`config.mk`:
```
export PLATFORM = ihp-sg13g2
export DESIGN_NAME = rvj1_writeback
export DESIGN_NICKNAME = d
export VERILOG_FILES = /design/src/rtl/rvj1_writeback.sv
export SDC_FILE = /design/constraint.sdc
export NUM_CORES = 1
export LEC_CHECK = 0
export ABC_AREA = 1
export BUFFER_PORTS_ARGS = -buffer_cell sg13g2_buf_4
export CAP_MARGIN = 25
export CORE_ASPECT_RATIO = 0.8
export CORE_MARGIN = 24
export CORE_UTILIZATION = 32
export CTS_BUF_LIST = sg13g2_buf_4 sg13g2_buf_8
export DETAILED_ROUTE_END_ITERATION = 6
export PLACE_DENSITY = 0.58
export SLEW_MARGIN = 40
export SYNTH_ARGS = -nofsm -noshare
export SYNTH_HDL_FRONTEND = slang
export SYNTH_SLANG_ARGS = --single-unit
```
`constraint.sdc`:
```
create_clock -name clk_i -period 1 [get_ports clk_i]
set_input_delay 0.1 -clock clk_i [delete_from_list [all_inputs] [get_ports clk_i]]
set_output_delay 0.1 -clock clk_i [all_outputs]
set_load 0.01 [all_outputs]
```
`src/rtl/rvj1_writeback.sv`:
```
// Writeback stage: merges LSU load results and a small ALU result queue onto one regfile write port.
// Optional forwarding lookup port enabled by defining RVJ1_WB_FWD_EN.
module rvj1_writeback #(
   parameter int DEPTH = 2,
   parameter int XLEN  = 32,
   parameter int RALEN = 5
) (
   input  logic             clk_i,
   input  logic             rstn_i,
   input  logic             alu_valid_i,
   output logic             alu_ready_o,
   input  logic [RALEN-1:0] alu_dest_i,
   input  logic [XLEN-1:0]  alu_data_i,
   input  logic             lsu_valid_i,
   input  logic [RALEN-1:0] lsu_dest_i,
   input  logic [XLEN-1:0]  lsu_data_i,
   output logic             rf_we_o,
   output logic [RALEN-1:0] rf_addr_o,
   output logic [XLEN-1:0]  rf_data_o,
   output logic             busy_o
`ifdef RVJ1_WB_FWD_EN
   ,
   input  logic [RALEN-1:0] fwd_addr_i,
   output logic             fwd_hit_o,
   output logic [XLEN-1:0]  fwd_data_o
`endif
);

   localparam int PTRW = $clog2(DEPTH);
   localparam int CNTW = PTRW + 1;

   logic [RALEN-1:0] dest_q [DEPTH];
   logic [XLEN-1:0]  data_q [DEPTH];
   logic [DEPTH-1:0] squash_q;
   logic [PTRW-1:0]  rd_ptr;
   logic [PTRW-1:0]  wr_ptr;
   logic [CNTW-1:0]  count;

   logic             head_valid;
   logic             alu_take;
   logic             lsu_write;
   logic             pop;
   logic             bypass;
   logic             push;
   logic             head_live;
   logic [DEPTH-1:0] occupied;

   assign alu_ready_o = (count != CNTW'(DEPTH));
   assign busy_o      = (count != '0);
   assign head_valid  = (count != '0);
   assign alu_take    = alu_valid_i && alu_ready_o && (alu_dest_i != '0);
   assign lsu_write   = lsu_valid_i && (lsu_dest_i != '0);
   assign pop         = head_valid && !lsu_valid_i;
   // An ALU beat arriving at an empty queue with the LSU idle goes straight to the write port.
   assign bypass      = alu_take && !head_valid && !lsu_valid_i;
   assign push        = alu_take && !bypass;
   assign head_live   = pop && !squash_q[rd_ptr];

   always_comb begin
      occupied = '0;
      for (int i = 0; i < DEPTH; i++) begin
         occupied[i] = (CNTW'(PTRW'(PTRW'(i) - rd_ptr)) < count);
      end
   end

   always_ff @(posedge clk_i or negedge rstn_i) begin
      if (!rstn_i) begin
         rd_ptr   <= '0;
         wr_ptr   <= '0;
         count    <= '0;
         squash_q <= '0;
      end else begin
         if (push) begin
            wr_ptr <= wr_ptr + PTRW'(1);
         end
         if (pop) begin
            rd_ptr <= rd_ptr + PTRW'(1);
         end
         case ({push, pop})
            2'b10:   count <= count + CNTW'(1);
            2'b01:   count <= count - CNTW'(1);
            default: count <= count;
         endcase
         // The load is younger than anything already queued, so older writes to its register die.
         for (int i = 0; i < DEPTH; i++) begin
            if (push && (wr_ptr == PTRW'(i))) begin
               squash_q[i] <= 1'b0;
            end else if (lsu_write && occupied[i] && (dest_q[i] == lsu_dest_i)) begin
               squash_q[i] <= 1'b1;
            end
         end
      end
   end

   always_ff @(posedge clk_i) begin
      if (push) begin
         dest_q[wr_ptr] <= alu_dest_i;
         data_q[wr_ptr] <= alu_data_i;
      end
   end

   always_ff @(posedge clk_i or negedge rstn_i) begin
      if (!rstn_i) begin
         rf_we_o   <= 1'b0;
         rf_addr_o <= '0;
         rf_data_o <= '0;
      end else if (lsu_write) begin
         rf_we_o   <= 1'b1;
         rf_addr_o <= lsu_dest_i;
         rf_data_o <= lsu_data_i;
      end else if (head_live) begin
         rf_we_o   <= 1'b1;
         rf_addr_o <= dest_q[rd_ptr];
         rf_data_o <= data_q[rd_ptr];
      end else if (bypass) begin
         rf_we_o   <= 1'b1;
         rf_addr_o <= alu_dest_i;
         rf_data_o <= alu_data_i;
      end else begin
         rf_we_o   <= 1'b0;
      end
   end

`ifdef RVJ1_WB_FWD_EN
   // Scan oldest to youngest so the last match wins; the registered output is older than the queue.
   always_comb begin
      fwd_hit_o  = 1'b0;
      fwd_data_o = '0;
      if (fwd_addr_i != '0) begin
         if (rf_we_o && (rf_addr_o == fwd_addr_i)) begin
            fwd_hit_o  = 1'b1;
            fwd_data_o = rf_data_o;
         end
         for (int k = 0; k < DEPTH; k++) begin
            if ((CNTW'(k) < count) && !squash_q[rd_ptr + PTRW'(k)]
                && (dest_q[rd_ptr + PTRW'(k)] == fwd_addr_i)) begin
               fwd_hit_o  = 1'b1;
               fwd_data_o = data_q[rd_ptr + PTRW'(k)];
            end
         end
      end
   end
`endif

endmodule

```
======== Word level (Yosys, flattened, before mapping) ========
Memories as Yosys holds them, arrays and structs flattened.
Cells that the tools add are included.
storage, ports and cells
  bits in registers ....................... 44
  RAM bits ................................ 74
  output and inout port bits .............. 40
  memories kept ........................... 2
memories
  memory  words  bits a word  read ports  clocked after Yosys merged registers in  wr ports  RTL line  RTL
  data_q  2      32           1           0                                        1         33        logic [XLEN-1:0] data_q [DEPTH];
  dest_q  2      5            3           0                                        1         32        logic [RALEN-1:0] dest_q [DEPTH];
operators by class
  add/sub/neg operators ................... 6
  magnitude comparators ................... 3
  eq/ne operators ......................... 5
  mux-type cells .......................... 18
  bitwise operators ....................... 1
  reductions and logical operators ........ 25
operator list
  operator                                                              number
  32-bit 2-to-1 mux                                                     3
  5-bit 2-to-1 mux                                                      3
  1-bit logical AND                                                     14
  1-bit 2-to-1 mux                                                      11
  5-bit == test                                                         2
  5-bit nonzero test                                                    2
  2-bit nonzero test                                                    4
  1-bit logical NOT                                                     4
  1-bit by 2-bit < comparator with 1-bit output                         2
  2-bit case mux with 2 select lines                                    1
  3-bit nonzero test                                                    1
  1-bit adder, second input constant                                    2
  2-bit by 1-bit adder with 2-bit output, second input constant         1
  2-bit by 1-bit == test with 1-bit output, second input constant       1
  2-bit == test, second input constant                                  1
  1-bit by 2-bit < comparator with 1-bit output, second input constant  1
  2-bit inequality test, second input constant                          1
  1-bit subtractor, first input constant                                2
  2-bit by 1-bit subtractor with 2-bit output, second input constant    1
  1-bit inverter                                                        1

======== Depth between registers and ports, before layout ========
  word-level depth ........................ 9
  gate-level depth with buffers ........... 11
  depth with buffers taken out ............ 9

======== Worst setup path after synthesis ========
OpenSTA, ideal clock, no wires.
  path kind ............................... register to register
  start ................................... register count[1]
  end ..................................... register rf_data_o[10]
  library setup time ...................... 117 ps
  data arrival time ....................... 936 ps
  data required time ...................... 883 ps
  path slack .............................. -53 ps
  cell stages (with the launch flop) ...... 11
  buffers on the path ..................... 3
  clock period less this slack ............ 1053 ps
  cell sequence ........................... dfrbpq_1 > inv_4 > nand2_2 > nor2_2 > nand3_1 > buf_4 > nand2_2 > buf_8 > buf_16 > nand3_1 > nand2_1
on the way
  elaborated cells on any way between the ends .. 12
  classes of those cells .................. eq/ne (1); mux (2); reduce/logical (9)
RTL lines
  item                                                            RTL line  RTL
  start, declared                                                 37        logic [CNTW-1:0] count;
  start signal, assigned                                          80        2'b10: count <= count + CNTW'(1);
  start signal, assigned                                          81        2'b01: count <= count - CNTW'(1);
  start signal, assigned                                          82        default: count <= count;
  2-bit nonzero test (*)                                          n/a
  named net busy_o                                                20        output logic busy_o
  1-bit logical AND / 1-bit logical NOT (equally long branches)   53, 55
  1-bit logical AND, on equally long branches                     57, 55
  32-bit 2-to-1 mux / 1-bit logical AND (equally long branches)   111, 55
  32-bit 2-to-1 mux / 3-bit nonzero test (equally long branches)  n/a
  end signal, assigned                                            110       rf_data_o <= lsu_data_i;
  end signal, assigned                                            114       rf_data_o <= data_q[rd_ptr];
  end signal, assigned                                            118       rf_data_o <= alu_data_i;
  end, declared                                                   19        output logic [XLEN-1:0] rf_data_o,
The timed path passes the listed nets; every way through them passes the cells marked *.
A chain may end at the register's enable or synchronous reset.

======== Final worst setup path ========
  start ................................... register count[1]
  end ..................................... register rf_data_o[0]
on the way
  cells in the longest elaborated chain, start to end .. 6
  elaborated cells on any way between the ends .. 12
  classes of those cells .................. eq/ne (1); mux (2); reduce/logical (9)
ends and longest elaborated chain
  item                            RTL line  RTL
  2-bit inequality test           48        assign alu_ready_o = (count != CNTW'(DEPTH));
  1-bit logical AND (2 in a row)  51        assign alu_take = alu_valid_i && alu_ready_o && (alu_dest_i != '0);
  1-bit logical AND (2 in a row)  55        assign bypass = alu_take && !head_valid && !lsu_valid_i;
  3-bit nonzero test (no line)    n/a
Parallel ways exist; a longest one is shown, timed or not.

==> run metrics <==
Finished Core Util=0.515; Setup crit end kind=register; startpoint types=register; crit path DAT=1.33 ns; Max Clk Rate=0.871 GHz; Clk Latency, worst-skew pair=0.30 ns; Yosys reg bits=118; Post-synth top cells=258 x nand2_1, 118 x dfrbpq_1, 93 x o21ai_1; number of synthesis warnings=1; post-DP HPWL=21.3 mm; headroom to the max-slew limit=0.934; clk root buf=buf_8; Syn Area/Cell=14.3 µm²; fin crit share=1.15; Fillers=2057; setup TNS=-11.67 ns; Synth area leader=dfrbpq_1; Clock Path Buffers=3; Initial DRT Pass Iterations=4; vias in the first global route=6496; vias per inst=5.02; Mapped Cells=808; DIE AREA=56700 µm²; DRT Wirelength=28.1 mm; Worst Tran Pin Value=0.166 ns; Syn Std Cell Area=11500 µm²; first-pass GRT wire length=42.5 mm; antenna viol nets, final=0; # nets final=1269; Die W=260 µm; GRT Total Usage=0.0651; total congestion overflow=0; Layout Cells excl Fill=1199; Static Leak=1230 nW; Hold Path Class=input pin to register; DRC Markers=0; worst hold slack=0.0456 ns; diode count=0; outcome=finished with violations; Setup violations, final=114; max-cap viol count=0; layout cell share with drive strength beyond 1=0.322; Initial Util=0.327; max-fanout violation count=1; initial antenna violation count=0; largest net degree at the start of global routing=17; Pwr Density=1340 nW/µm²; Vias=6024; placed cell count=1082; H-Tree Depth=5; FF/Latch Area=5790 µm²; critical path peak fanout=8; post-route setup slack=-0.148 ns; I/O pin total=118; CTS Sinks=118; Final Hold Fails=0; top-count cell post-synth=nand2_1; Crit Path Class=register to register; top area cells in the synthesized netlist=dfrbpq_1 50%, nand2_1 16%, o21ai_1 7.3%; TritonCTS clock tree=built; Clock Skews=0.00571 ns; Die Height=218 µm; Final GP Congestion=0.532; peak supply drop=0.0247 V; Main synth FF type=dfrbpq_1; clock transition at the registers of the reported paths=0.03 ns; DRT iter0 DRCs=203; CTS Buf Count=49; sequential-to-total area share from yosys stat=0.501; row count=44; post-synthesis cell type count=28; max-slew violation count=0; multi-input logic area=4990 µm²; n_taps=0; Area growth syn-to-layout=57.5%; RSZ-0062 raised after global routing=yes; failing checks=max-fanout violations, negative setup slack; minimum clock period=1.15 ns; routed wire length per instance=23.4 µm; required time worst endpoint=1.19 ns; PnR Total Power=24.4 mW; Port Buffer Count=117; post-synth top area share=0.501; Core ar.=35300 µm²
[path summary, 6_finish.rpt]
| path | from | endpoint | slack (ns) | cells past startpoint |
|---|---|---|---|---|
| setup / recovery | count[1]$_DFFE_PN0P_ | rf_data_o[0]$_DFFE_PN0P_ | -0.15 | 11 |
| setup reg to reg | count[1]$_DFFE_PN0P_ | rf_data_o[0]$_DFFE_PN0P_ | -0.15 | 11 |
| max in group asynchronous | rstn_i | rf_data_o[8]$_DFFE_PN0P_ | 0.27 | 4 |
| hold / removal | lsu_data_i[12] | rf_data_o[12]$_DFFE_PN0P_ | 0.05 | 4 |
| min in group asynchronous | rstn_i | rf_addr_o[2]$_DFFE_PN0P_ | 0.39 | 2 |
| hold reg to reg | data_q[1][21]$_DFFE_PP_ | data_q[1][21]$_DFFE_PP_ | 0.28 | 2 |
[kinds of logic after synthesis]
family	count (synthesis)	share of synthesized area
buf+inv	136	0.102
xor+xnor	7	0.00880
compound gates	120	0.0950
flops	118	0.501
simple gates	426	0.293
other cells	1	0.000629
[timing repair]
item	4_1_cts	5_1_grt
setup buffers	34	8
endpoints found under the setup margin	113	117
gates resized for setup	163	34
hold endpoints to repair	63	2
pin swaps	37	12
hold buffers	32	1
[stage by stage]
step | setup slack (ns) | cell area, µm²
finish | -0.148 | 18200
global route | -0.245 | 18200
CTS | -0.152 | 17900
detailed placement | -0.250 | 14800
global placement | -0.241 | 14800
floorplan | -0.0196 | 12100
[power breakdown]
group | total, mW | internal [mW] | switching, mW
clock network | 5.32 | 3.61 | 1.71
registers | 10.2 | 9.44 | 0.764
logic | 8.86 | 4.87 | 3.99
total | 24.4 | 17.9 | 6.46
[placed cells by master (no fill, tap or decap), types with 4 or more instances in the layout]
cell type        n
nand2_1        175
buf_4          128
dfrbpq_1       115
o21ai_1         93
inv_1           91
nand2_2         89
buf_8           86
nand3_1         76
tiehi           74
buf_1           69
dlygate4sd3_1   33
nand2b_1        31
buf_16          27
nor2_2          19
a21oi_1         18
nor2_1          16
buf_2           14
a21oi_2          8
nor2b_1          6
nand3b_1         5
nor2b_2          4
xnor2_1          4
[state kept, by name, indices dropped and copies added (netlist names)]
name / cells
rf_addr_o: 5
squash_q: 2
data_q: 64
rf_data_o: 32
rd_ptr: 1
count: 2
dest_q: 10
wr_ptr: 1
rf_we_o: 1
[cell type report]
class / instances / area share
Sequential cell: 118 / 0.318
Timing Repair Buffer: 308 / 0.282
Inverter: 87 / 0.0293
Clock inverter: 10 / 0.00299
Tie cell: 74 / 0.0295
Multi-Input combinational cell: 553 / 0.275
Clock buffer: 49 / 0.0636
[metal layers]
metal   track usage  vias to the layer above  wire length, µm
Metal5            0                        -                7
Metal2        0.146                     2625            14400
Metal4            0                        2              249
Metal1            -                     3354                -
Metal3        0.117                       43            13400
[critical path, cell delays in order, from the launching register on]
cell and delay, ns:
dfrbpq_2 0.20, inv_4 0.03, nand2_2 0.08, nor2_2 0.08
nand3_1 0.15, nand2_2 0.06, buf_8 0.10, buf_16 0.09
buf_1 0.07, nand2_2 0.04, nor2b_1 0.06, nor2b_1 0.04
No activity file was read; power rests on OpenSTA's default activity.
